### src/rtl/pred_upd_queue_if.sv
// Bundle between execute, the predictor-update queue and the branch predictor.
// The slave modport is the queue's view of the bundle; the master modport is the environment's view.
interface pred_upd_queue_if #(
  parameter int unsigned DEPTH = 8
);
  localparam int unsigned CntW = $clog2(DEPTH) + 1;

  logic            in_valid;
  logic            in_ready;
  logic [31:0]     in_pc;
  logic [2:0]      in_type;
  logic            in_taken;
  logic [31:0]     in_target;
  logic            in_mispred;
  logic            upd_valid;
  logic            upd_ready;
  logic [31:0]     upd_pc;
  logic            upd_taken;
  logic            mis_valid;
  logic [31:0]     mis_pc;
  logic [31:0]     mis_target;
  logic [1:0]      mis_type;
  logic [CntW-1:0] count;
  logic [31:0]     mis_cnt;

  modport master (
    output in_valid, in_pc, in_type, in_taken, in_target, in_mispred, upd_ready,
    input  in_ready, upd_valid, upd_pc, upd_taken, mis_valid, mis_pc, mis_target, mis_type,
           count, mis_cnt
  );

  modport slave (
    input  in_valid, in_pc, in_type, in_taken, in_target, in_mispred, upd_ready,
    output in_ready, upd_valid, upd_pc, upd_taken, mis_valid, mis_pc, mis_target, mis_type,
           count, mis_cnt
  );
endinterface

### src/rtl/pred_upd_queue.sv
// Queues resolved conditional branches for predictor direction updates and reports mispredicts.
// Optional macro PRED_UPDQ_BYPASS_EN: an empty queue forwards an incoming conditional record same-cycle.
module pred_upd_queue #(
  parameter int unsigned DEPTH = 8
) (
  input logic             clk,
  input logic             reset,
  pred_upd_queue_if.slave q
);
  localparam int unsigned PtrW     = $clog2(DEPTH);
  localparam int unsigned CntW     = PtrW + 1;
  localparam logic [2:0]  TypeCond = 3'b101;

  logic [PtrW-1:0] wr_ptr_q, wr_ptr_d, rd_ptr_q, rd_ptr_d;
  logic [CntW-1:0] count_q, count_d;
  logic [31:0]     mem_pc_q [DEPTH];
  logic [31:0]     mem_pc_d [DEPTH];
  logic            mem_taken_q [DEPTH];
  logic            mem_taken_d [DEPTH];
  logic            mis_valid_q, mis_valid_d;
  logic [31:0]     mis_pc_q, mis_pc_d;
  logic [31:0]     mis_target_q, mis_target_d;
  logic [1:0]      mis_type_q, mis_type_d;
  logic [31:0]     mis_cnt_q, mis_cnt_d;

  logic not_full, not_empty, accept, cond_acc, mis_acc, enq, deq;
`ifdef PRED_UPDQ_BYPASS_EN
  logic bypass;
`endif

  assign not_full   = (count_q != CntW'(DEPTH));
  assign not_empty  = (count_q != '0);
  assign accept     = q.in_valid && not_full;
  assign cond_acc   = accept && (q.in_type == TypeCond);
  assign mis_acc    = accept && q.in_mispred;
  assign deq        = not_empty && q.upd_ready;

  assign q.in_ready   = not_full;
  assign q.count      = count_q;
  assign q.mis_valid  = mis_valid_q;
  assign q.mis_pc     = mis_pc_q;
  assign q.mis_target = mis_target_q;
  assign q.mis_type   = mis_type_q;
  assign q.mis_cnt    = mis_cnt_q;

`ifdef PRED_UPDQ_BYPASS_EN
  // A consumed bypass record never touches storage; an unconsumed one is enqueued as usual.
  assign bypass      = cond_acc && !not_empty;
  assign q.upd_valid = not_empty || bypass;
  assign q.upd_pc    = bypass ? q.in_pc : mem_pc_q[rd_ptr_q];
  assign q.upd_taken = bypass ? q.in_taken : mem_taken_q[rd_ptr_q];
  assign enq         = cond_acc && !(bypass && q.upd_ready);
`else
  assign q.upd_valid = not_empty;
  assign q.upd_pc    = mem_pc_q[rd_ptr_q];
  assign q.upd_taken = mem_taken_q[rd_ptr_q];
  assign enq         = cond_acc;
`endif

  always_comb begin
    mem_pc_d    = mem_pc_q;
    mem_taken_d = mem_taken_q;
    wr_ptr_d    = wr_ptr_q;
    rd_ptr_d    = rd_ptr_q;
    if (enq) begin
      mem_pc_d[wr_ptr_q]    = q.in_pc;
      mem_taken_d[wr_ptr_q] = q.in_taken;
      wr_ptr_d              = wr_ptr_q + PtrW'(1);
    end
    if (deq) begin
      rd_ptr_d = rd_ptr_q + PtrW'(1);
    end
    count_d = count_q + CntW'(enq) - CntW'(deq);
  end

  always_comb begin
    mis_valid_d  = mis_acc;
    mis_pc_d     = mis_pc_q;
    mis_target_d = mis_target_q;
    mis_type_d   = mis_type_q;
    mis_cnt_d    = mis_cnt_q;
    if (mis_acc) begin
      mis_pc_d     = q.in_pc;
      mis_target_d = q.in_target;
      mis_type_d   = q.in_type[1:0];
      if (mis_cnt_q != '1) begin
        mis_cnt_d = mis_cnt_q + 32'd1;
      end
    end
  end

  always_ff @(posedge clk) begin
    if (reset) begin
      wr_ptr_q     <= '0;
      rd_ptr_q     <= '0;
      count_q      <= '0;
      mis_valid_q  <= 1'b0;
      mis_pc_q     <= '0;
      mis_target_q <= '0;
      mis_type_q   <= '0;
      mis_cnt_q    <= '0;
    end else begin
      wr_ptr_q     <= wr_ptr_d;
      rd_ptr_q     <= rd_ptr_d;
      count_q      <= count_d;
      mis_valid_q  <= mis_valid_d;
      mis_pc_q     <= mis_pc_d;
      mis_target_q <= mis_target_d;
      mis_type_q   <= mis_type_d;
      mis_cnt_q    <= mis_cnt_d;
    end
  end

  // Storage is left uncleared by reset; the reset pointers make stale entries invisible.
  always_ff @(posedge clk) begin
    mem_pc_q    <= mem_pc_d;
    mem_taken_q <= mem_taken_d;
  end
endmodule
### src/flat_wrapper.sv
// flat-port wrapper written by rule: the top's interface ports become plain ports
module pred_upd_queue_flat 
#(
  parameter int unsigned DEPTH = 8
)
  (clk, reset, q_in_valid, q_in_pc, q_in_type, q_in_taken, q_in_target, q_in_mispred, q_upd_ready, q_in_ready, q_upd_valid, q_upd_pc, q_upd_taken, q_mis_valid, q_mis_pc, q_mis_target, q_mis_type, q_count, q_mis_cnt);
  pred_upd_queue_if #(.DEPTH(DEPTH)) q_i ();
  input logic clk;
  input logic reset;
  input wire logic [$bits(q_i.in_valid)-1:0] q_in_valid;
  input wire logic [$bits(q_i.in_pc)-1:0] q_in_pc;
  input wire logic [$bits(q_i.in_type)-1:0] q_in_type;
  input wire logic [$bits(q_i.in_taken)-1:0] q_in_taken;
  input wire logic [$bits(q_i.in_target)-1:0] q_in_target;
  input wire logic [$bits(q_i.in_mispred)-1:0] q_in_mispred;
  input wire logic [$bits(q_i.upd_ready)-1:0] q_upd_ready;
  output wire logic [$bits(q_i.in_ready)-1:0] q_in_ready;
  output wire logic [$bits(q_i.upd_valid)-1:0] q_upd_valid;
  output wire logic [$bits(q_i.upd_pc)-1:0] q_upd_pc;
  output wire logic [$bits(q_i.upd_taken)-1:0] q_upd_taken;
  output wire logic [$bits(q_i.mis_valid)-1:0] q_mis_valid;
  output wire logic [$bits(q_i.mis_pc)-1:0] q_mis_pc;
  output wire logic [$bits(q_i.mis_target)-1:0] q_mis_target;
  output wire logic [$bits(q_i.mis_type)-1:0] q_mis_type;
  output wire logic [$bits(q_i.count)-1:0] q_count;
  output wire logic [$bits(q_i.mis_cnt)-1:0] q_mis_cnt;
  assign q_i.in_valid = q_in_valid;
  assign q_i.in_pc = q_in_pc;
  assign q_i.in_type = q_in_type;
  assign q_i.in_taken = q_in_taken;
  assign q_i.in_target = q_in_target;
  assign q_i.in_mispred = q_in_mispred;
  assign q_i.upd_ready = q_upd_ready;
  assign q_in_ready = q_i.in_ready;
  assign q_upd_valid = q_i.upd_valid;
  assign q_upd_pc = q_i.upd_pc;
  assign q_upd_taken = q_i.upd_taken;
  assign q_mis_valid = q_i.mis_valid;
  assign q_mis_pc = q_i.mis_pc;
  assign q_mis_target = q_i.mis_target;
  assign q_mis_type = q_i.mis_type;
  assign q_count = q_i.count;
  assign q_mis_cnt = q_i.mis_cnt;
  pred_upd_queue #(.DEPTH(DEPTH)) u_core (.clk(clk), .reset(reset), .q(q_i));
endmodule
### config.mk
export PLATFORM = asap7
export DESIGN_NAME = pred_upd_queue_flat
export DESIGN_NICKNAME = d
export VERILOG_FILES = /design/src/rtl/pred_upd_queue_if.sv /design/src/rtl/pred_upd_queue.sv /design/src/flat_wrapper.sv
export SDC_FILE = /design/constraint.sdc
export NUM_CORES = 1
export LEC_CHECK = 0
export ABC_AREA = 1
export CAP_MARGIN = 20
export CORE_MARGIN = 1.5
export CORE_UTILIZATION = 68
export CORNER = TC
export DETAILED_ROUTE_END_ITERATION = 6
export DONT_BUFFER_PORTS = 1
export GPL_ROUTABILITY_DRIVEN = 0
export GPL_TIMING_DRIVEN = 0
export MAX_ROUTING_LAYER = M5
export PLACE_DENSITY_LB_ADDON = 0.2
export RECOVER_POWER = 25
export SLEW_MARGIN = 10
export SYNTH_ARGS = -nofsm -noshare
export SYNTH_HDL_FRONTEND = slang
export SYNTH_SLANG_ARGS = --single-unit
### constraint.sdc
# times in ps, capacitances in fF
create_clock -name clk -period 820 [get_ports clk]
set_input_delay 41 -clock clk [delete_from_list [all_inputs] [get_ports clk]]
set_output_delay 41 -clock clk [all_outputs]
set_load 1 [all_outputs]
Word-level counts from Yosys, hierarchy flattened
Index checks and enable logic that the tools add are counted.

$add $sub $neg: 5. Order comparisons: 3. Eq/ne operators: 3. Muxes and demuxes: 12. Bitwise gates (word level): 2. Reductions and logical operators: 7.

Operators by type and width (count): 256-bit bitwise mux (1); 32-bit binary-select mux with 3-bit select (1); 32-bit demux with 3-bit select (1); 32-bit 2-to-1 mux (3); 32-bit by 1-bit adder with 32-bit output, second input constant (1); 32-bit != test, second input constant (1); 8-bit bitwise mux (1); 4-bit greater-or-equal comparator, second input constant (2); 3-bit NOT with 4-bit output (2); 3-bit by 1-bit adder with 3-bit output, second input constant (2); 1-bit logical AND (5); 4-bit by 1-bit adder with 4-bit output (1); 4-bit by 1-bit < comparator with 1-bit output, second input constant (1); 4-bit != test, second input constant (1); 4-bit nonzero test (1); 4-bit by 1-bit subtractor with 4-bit output (1); 1-bit binary-select mux with 3-bit select (1); 1-bit demux with 3-bit select (1); 3-bit == test, second input constant (1); 1-bit 2-to-1 mux (3); 2-bit AND reduction (1).

Flip-flop bits (word level): 373. Output and inout port bits: 138. Logic and storage cells: 56.

Depth between registers and ports, before layout
Gate-level depths: netlist (run 1).

Word-level depth: 6. Gate-level depth with buffers: 10. Mapped depth without buffers: 10.

Least setup slack after synthesis (run 1)
OpenSTA, ideal clock, no wires.

Kind: register to register. Start point: register u_core.count_q[1] (netlist: u_core.q.count[1]). End point: register u_core.mem_pc_q[203] (netlist bit). Data arrival time: 283.0 ps. Setup slack: 519.5 ps. Cell stages (with the launch flop): 10. Cell sequence: DFFHQNx1 AND2x2 AOI21x1 AND3x4 INVx2 OR3x1 BUFx6f BUFx12f NAND2x1 OA21x2.

Word-level cells in the longest chain between the ends: 3.

Ends and longest elaborated chain: start, declared (RTL line pred_upd_queue.sv:15) `logic [CntW-1:0] count_q, count_d;`; start signal, assigned (RTL line pred_upd_queue.sv:105) `count_q <= count_d;`; 4-bit != test (RTL line pred_upd_queue.sv:31) `assign not_full = (count_q != CntW'(DEPTH));`; 1-bit logical AND (RTL line pred_upd_queue.sv:33) `assign accept = q.in_valid && not_full;`; 1-bit logical AND (RTL line pred_upd_queue.sv:34) `assign cond_acc = accept && (q.in_type == TypeCond);`; end signal, assigned (RTL line pred_upd_queue.sv:116) `mem_pc_q <= mem_pc_d;`; end, declared (RTL line pred_upd_queue.sv:16) `logic [31:0] mem_pc_q [DEPTH];`.

No other way between the ends. A chain may end at the register's enable or synchronous reset.

Final worst setup path (run 1)
Start point: register u_core.rd_ptr_q[0]. End point: output port q_upd_pc[28].

Word-level cells in the longest chain between the ends: 4.

Ends and longest elaborated chain: start, declared (RTL line pred_upd_queue.sv:14) `logic [PtrW-1:0] wr_ptr_q, wr_ptr_d, rd_ptr_q, rd_ptr_d;`; start signal, assigned (RTL line pred_upd_queue.sv:104) `rd_ptr_q <= rd_ptr_d;`; 3-bit NOT with 4-bit output (implied by the code) (RTL line pred_upd_queue.sv:55) `assign q.upd_pc = mem_pc_q[rd_ptr_q];`; 32-bit binary-select mux with 3-bit select (RTL line pred_upd_queue.sv:55); 32-bit 2-to-1 mux (implied by the code) (2 in a row) (RTL line pred_upd_queue.sv:55); end, declared (RTL line flat_wrapper.sv:19) `output wire logic [$bits(q_i.upd_pc)-1:0] q_upd_pc;`.

No other way between the ends. The select of a mux whose other input is x is not followed.

==> flow_summary.ini, run 1 <==
[global_routing]
grt_max_degree = 13
overflow = 0
grt_pass1_vias = 17830
grt_usage = 0.2146
grt_pass1_wl_um = 10050

[die]
die_w_um = 22.14
ioPinCount = 211
dieArea_um2 = 490.2
die_y_um = 22.14
core_area_um2 = 361.3
rows = 70
initial_utilization = 0.6896

[finish]
final_core_util = 0.7895
final_nets = 2407
n_antenna_cell = 0
drive_gt1_frac = 0.3756
syn_to_final_growth_pct = 14.48

[power]
p_int_mw = 1.049
p_comb_frac = 0.254
p_seq_frac = 0.435
powerDensity_nw_per_um2 = 5081
swShare = 0.2757
ir_drop_mv = 1.706
p_leak_nw = 276.2
p_switching_uw = 399.6
pwr-share-clk = 0.311

[clock_tree]
cts_tree = done
cts_setup_buffers = 0
cts.sinks = 373
cts_buffers = 44
cts-root-buf = BUFx4
htree_num_levels = 2
worstSkewPairLatency_ps = 106
ctsLongestPathBuffers = 3
clk_pin_slew_worst_paths_ps = 15

[place]
io_buffers = 0
pre_cts_slack_ps = 473.2
dpl.hpwl_um = 4432

[status]
outcome = completed

[yosys]
yosys_register_bits = 373
synthesis.area_um2 = 249.2
synth_cells = 1999
synth_warnings = 1
ys_types = 35
synth_area_per_cell_um2 = 0.1246
synth_nets = 2073
synth-seq-area-share = 0.4365

[route]
vias_per_cell = 7.820
drcViolationCount = 0
firstDrtPassIters = 4
wire_per_inst_um = 2.735
drt_iter0_drc = 432
wl_um = 6849
via_count = 19580
final_antenna_net_count = 0

[timing]
tightestPinTransition_ps = 84.46
hold_violations = 0
period_share = 0.5650
grt_setup_unrepaired = false
period_minus_slack_ps = 463.3
fin_skew_ps = 9.388
max_slew_margin = 0.7360
fin_ws_ps = 356.7
final_max_slew_viol_count = 0
fin_tns_setup_ps = 0
setup_viol = 0
fmaxAchievable_mhz = 2158

[setup_path]
crit_path_cell_trace = INVx1 -> BUFx2 -> BUFx2 -> BUFx2 -> AOI21x1 -> OA22x2
cp_max_fo = 10
start_kind = flip-flop
end_kind = primary output
slowest_delay_ps = 75
worst_ep_required_time_ps = 779
cp.arrival_ps = 422
critPathKind = flip-flop to primary output
crit_top_cell = BUFx2
slowest_stage = DFFHQNx1

[min_path]
hold_path_class = input pin to flip-flop

[job]
max_cap_viol_count = 0
power by group through the flow:
| stage | logic [mW] | clock network, mW | registers [mW] |
|---|---|---|---|
| 3_5_place_dp | 0.330 | 0 | 0.647 |
| 5_1_grt | 0.381 | 0.467 | 0.632 |
| 3_3_place_gp | 0.327 | 0 | 0.646 |
| 2_1_floorplan | 0.282 | 0 | 0.644 |
| 4_1_cts | 0.363 | 0.448 | 0.630 |
| 6_report | 0.368 | 0.451 | 0.631 |
through the flow:
stage | area (µm²) | hold WS, ps | instances | power (mW)
floorplan | 249.2 | 49.20 | 1999 | 0.9263
detailed placement | 253.2 | 49.85 | 2139 | 0.9773
CTS | 284.8 | 0.3325 | 2491 | 1.441
global placement | 253.2 | 49.70 | 2139 | 0.9734
finish | 285.2 | 7.068 | 2504 | 1.449
global route | 285.2 | 0.2985 | 2504 | 1.480
critical path: cells and delay by family (launching register included):
kind                   cells  cell delay [ps]
flip-flops                 1               75
buffers and inverters      4              177
AO/OA/AOI/OAI              2               55
routing by layer:
layer  wire [µm]  vias to the layer above  global-route usage
M5           231                        0             0.03506
M2          2100                    10310              0.3515
M6             0                        0                   -
M3          3279                     1911              0.3405
M7             0                        -                   -
M1             -                     7115                   -
M4          1237                      244             0.07659
Yosys cell counts (all sizes together):
cell type / count / share of area
AND2: 22 / 0.0080
AND3: 17 / 0.0064
AND4: 4 / 0.0016
AO21: 254 / 0.092
AO221: 58 / 0.034
AOI21: 42 / 0.020
AOI211: 1 / 0.00070
BUF: 126 / 0.043
DFFHQN: 373 / 0.44
FA: 1 / 0.00082
INV: 350 / 0.062
NAND2: 127 / 0.046
NAND3: 5 / 0.0032
NOR2: 258 / 0.092
NOR3: 5 / 0.0032
OA21: 279 / 0.11
OA211: 9 / 0.0042
OA22: 25 / 0.015
OAI21: 13 / 0.0061
OR3: 20 / 0.0070
OR4: 6 / 0.0025
XOR2: 4 / 0.0026
final cells by class:
type / count / area (µm²)
Clock inverter: 1 / 0.07290
Inverter: 350 / 15.37
Sequential cell: 373 / 108.8
Fill cell: 1621 / 76.06
Buffer: 126 / 10.70
Multi-Input combinational cell: 1150 / 113.8
Timing Repair Buffer: 288 / 21.00
Clock buffer: 76 / 11.42
Tap cell: 140 / 4.082
cells in the final DEF, fill, tap and decap left out, types with 42 or more instances in the layout:
cell      instances
BUFx2           387
DFFHQNx1        373
INVx1           348
OA21x2          279
NOR2x1          254
AO21x1          204
NAND2x1         125
AO221x1          58
AO21x2           50
AOI21x1          42
logic make-up after synthesis:
family	after synthesis	share of synthesized area
buffers and inverters	476	0.1052
XOR/XNOR	4	0.002575
AND/OR/NAND/NOR	464	0.1692
flip-flops	373	0.4365
AO/OA/AOI/OAI	681	0.2856
adder cells (fa/ha/maj)	1	0.0008192
path summary, 6_finish.rpt:
kind	from	endpoint	slack (ps)	depth (start not counted)
worst max-delay path	u_core.rd_ptr_q[0]$_SDFFE_PP0P_	q_upd_pc[28]	357	6
worst min-delay path	q_in_pc[17]	u_core.q.mis_pc[17]$_SDFFE_PP0P_	7	4
worst max register to register	u_core.q.count[0]$_SDFF_PP0_	u_core.q.mis_type[0]$_SDFFE_PP0P_	433	9
worst min register to register	u_core.q.mis_cnt[20]$_SDFFE_PP0P_	u_core.q.mis_cnt[20]$_SDFFE_PP0P_	58	1
flip-flops by register name, indices dropped and copies added (netlist names):
register	flops
u_core.q.mis_type	2
u_core.q.mis_target	32
u_core.wr_ptr_q	3
u_core.mem_taken_q	8
u_core.rd_ptr_q	3
u_core.q.mis_cnt	32
u_core.q.count	4
u_core.mem_pc_q	256
u_core.q.mis_pc	32
u_core.q.mis_valid	1
what timing repair did:
action                                 4_1_cts  5_1_grt
resized for setup                            0        0
endpoints found under the hold margin      358       22
hold buffers                               275       13
Power figures use the tool's default switching activity.
==> inputs of run 2 (changes only) <==
--- a/config.mk
+++ b/config.mk
@@ -8,7 +8,7 @@
 export ABC_AREA = 1
 export CAP_MARGIN = 20
 export CORE_MARGIN = 1.5
-export CORE_UTILIZATION = 68
+export CORE_UTILIZATION = 63
 export CORNER = TC
 export DETAILED_ROUTE_END_ITERATION = 6
 export DONT_BUFFER_PORTS = 1
==> constraint.sdc (replaced) <==
# times in ps, capacitances in fF
create_clock -name clk -period 485 [get_ports clk]
set_input_delay 24.25 -clock clk [delete_from_list [all_inputs] [get_ports clk]]
set_output_delay 24.25 -clock clk [all_outputs]
set_load 1 [all_outputs]
==> run 2 against run 1 <==
Against the previous run: clock skew is 1.1 ps lower; utilization is 5.0 points lower; via count is 0.34% higher; sequential power is 70% higher; register-to-register slack worse by 330 ps; count of clock-buffer cells in the layout is 7 lower; die area is 6.8% higher; non-clock buffer count is 77 higher; flip-flop and latch count stayed put; setup slack worse by 320 ps; critical endpoint unchanged; highest routed layer unchanged.
==> flow_summary.ini, run 2 (synthesis gave the netlist of run 1 again) <==
[status]
outcome = completed

[route]
final_antenna_net_count = 0
m3_length_um = 3329
firstDrtPassIters = 4
vias_per_cell = 7.613
wl_m2_um = 2233
drcViolationCount = 0
route.m4.wl_um = 1250
via_count = 19650
wire_per_inst_um = 2.716
wl_um = 7010
drt_iter0_drc = 435

[timing]
fmaxAchievable_mhz = 2255
max_slew_margin = 0.7222
final_max_slew_viol_count = 0
grt_setup_unrepaired = false
setup_viol = 0
fin_skew_ps = 8.308
hold_ws_ps = 6.637
fin_tns_setup_ps = 0
period_share = 0.9142
tightestPinTransition_ps = 88.90
hold_violations = 0
period_minus_slack_ps = 443.4

[place]
io_buffers = 0
placed_cell_area_um2 = 253.4
dpl.hpwl_um = 4515

[setup_path]
crit_buf_inv = 4
r2r_cells = 11
slowest_delay_ps = 51
crit_path_cell_trace = BUFx2 -> INVx1 -> BUFx2 -> BUFx2 -> AO21x1 -> AOI21x1 -> OA22x2
slowest_stage = BUFx2
worst_ep_required_time_ps = 461
critPathKind = flip-flop to primary output
start_kind = flip-flop
cp.arrival_ps = 419
path_delay_family = buffers and inverters
worst-path-stages = 7
end_kind = primary output
cp_max_fo = 10
crit_top_cell = BUFx2

[die]
core_area_um2 = 391.7
dieArea_um2 = 523.8
ioPinCount = 211
die_w_um = 22.89
initial_utilization = 0.6361
rows = 73
die_y_um = 22.89

[clock_tree]
post_cts_resized = 0
clk_pin_slew_worst_paths_ps = 16
cts_tree = done
cts_setup_buffers = 0
cts-root-buf = BUFx4
ctsLongestPathBuffers = 3
cts.sinks = 373
cts_buffers = 44
worstSkewPairLatency_ps = 105
cts_hold_buf = 365
htree_num_levels = 2

[global_routing]
overflow = 0
grt_pass1_vias = 18080
grt_max_degree = 12
grt_usage = 0.2040
grt_pass1_wl_um = 10360

[finish]
final_cell_mix = BUFx2 (462), DFFHQNx1 (373), INVx1 (348), OA21x2 (279), NOR2x1 (255)
final_core_util = 0.7396
regMostFlops = u_core.mem_pc_q
final_common_cell = BUFx2
n_antenna_cell = 0
syn_to_final_growth_pct = 16.27
largest_register_ffs = 256
final_area_um2 = 289.7
final_nets = 2484
drive_gt1_frac = 0.3938

[job]
max_cap_viol_count = 0

[power]
p_leak_nw = 280.8
ir_drop_mv = 3.295
powerDensity_nw_per_um2 = 8321

[min_path]
hold_depth = 5
hold_path_class = input pin to flip-flop
run 2: changes by cell type in the layout (fill, tap and decap cells not counted), sizes merged:
cell	delta
INV	+1
BUF	+70
run 2: layout make-up:
class,instances,area [µm²]
fill,1830,102.0
tap,146,4.257
clock inverter,2,0.1458
multi-input combinational,1150,113.9
inverter,350,15.37
sequential,373,108.8
clock buffer,69,9.958
timing repair buffer,365,26.61
buffer,126,10.70
run 2: worst reg2reg max path, stage by stage, from the launching register on:
cell	delay, ps
DFFHQNx1	61
INVx1	35
NOR2x2	20
AOI21x1	26
AND3x4	34
BUFx2	21
INVx1	16
OR3x1	40
BUFx2	46
NAND2x1	29
OA21x2	24
BUFx2	17
run 2: stage by stage:
step           setup WS (ps)  std cells  total power [mW]
2_1_floorplan          184.5       1999             1.566
3_3_place_gp           151.6       2145             1.649
3_5_place_dp           149.6       2145             1.654
4_1_cts                46.65       2581             2.396
5_1_grt                27.22       2581             2.462
6_report               41.62       2581             2.410
run 2: final timing paths:
kind                                                        start                                 to  slack [ps]
worst max-delay path              u_core.rd_ptr_q[1]$_SDFFE_PP0P_                       q_upd_pc[28]          42
worst min-delay path                                   q_in_pc[3]     u_core.mem_pc_q[227]$_DFFE_PP_           7
worst max register to register       u_core.q.count[0]$_SDFF_PP0_     u_core.mem_pc_q[216]$_DFFE_PP_          98
worst min register to register  u_core.q.mis_cnt[20]$_SDFFE_PP0P_  u_core.q.mis_cnt[20]$_SDFFE_PP0P_          59
run 2: where the power goes:
part,switching (mW),internal [mW]
Clock,0.323,0.378
Sequential,0.0413,1.02
Combinational,0.316,0.327
run 2: metal layers:
layer	GRT usage	part of all wire
M2	0.3399	0.32
M4	0.07054	0.18
M7	-	0
M3	0.3229	0.47
M5	0.03050	0.028
M6	-	0
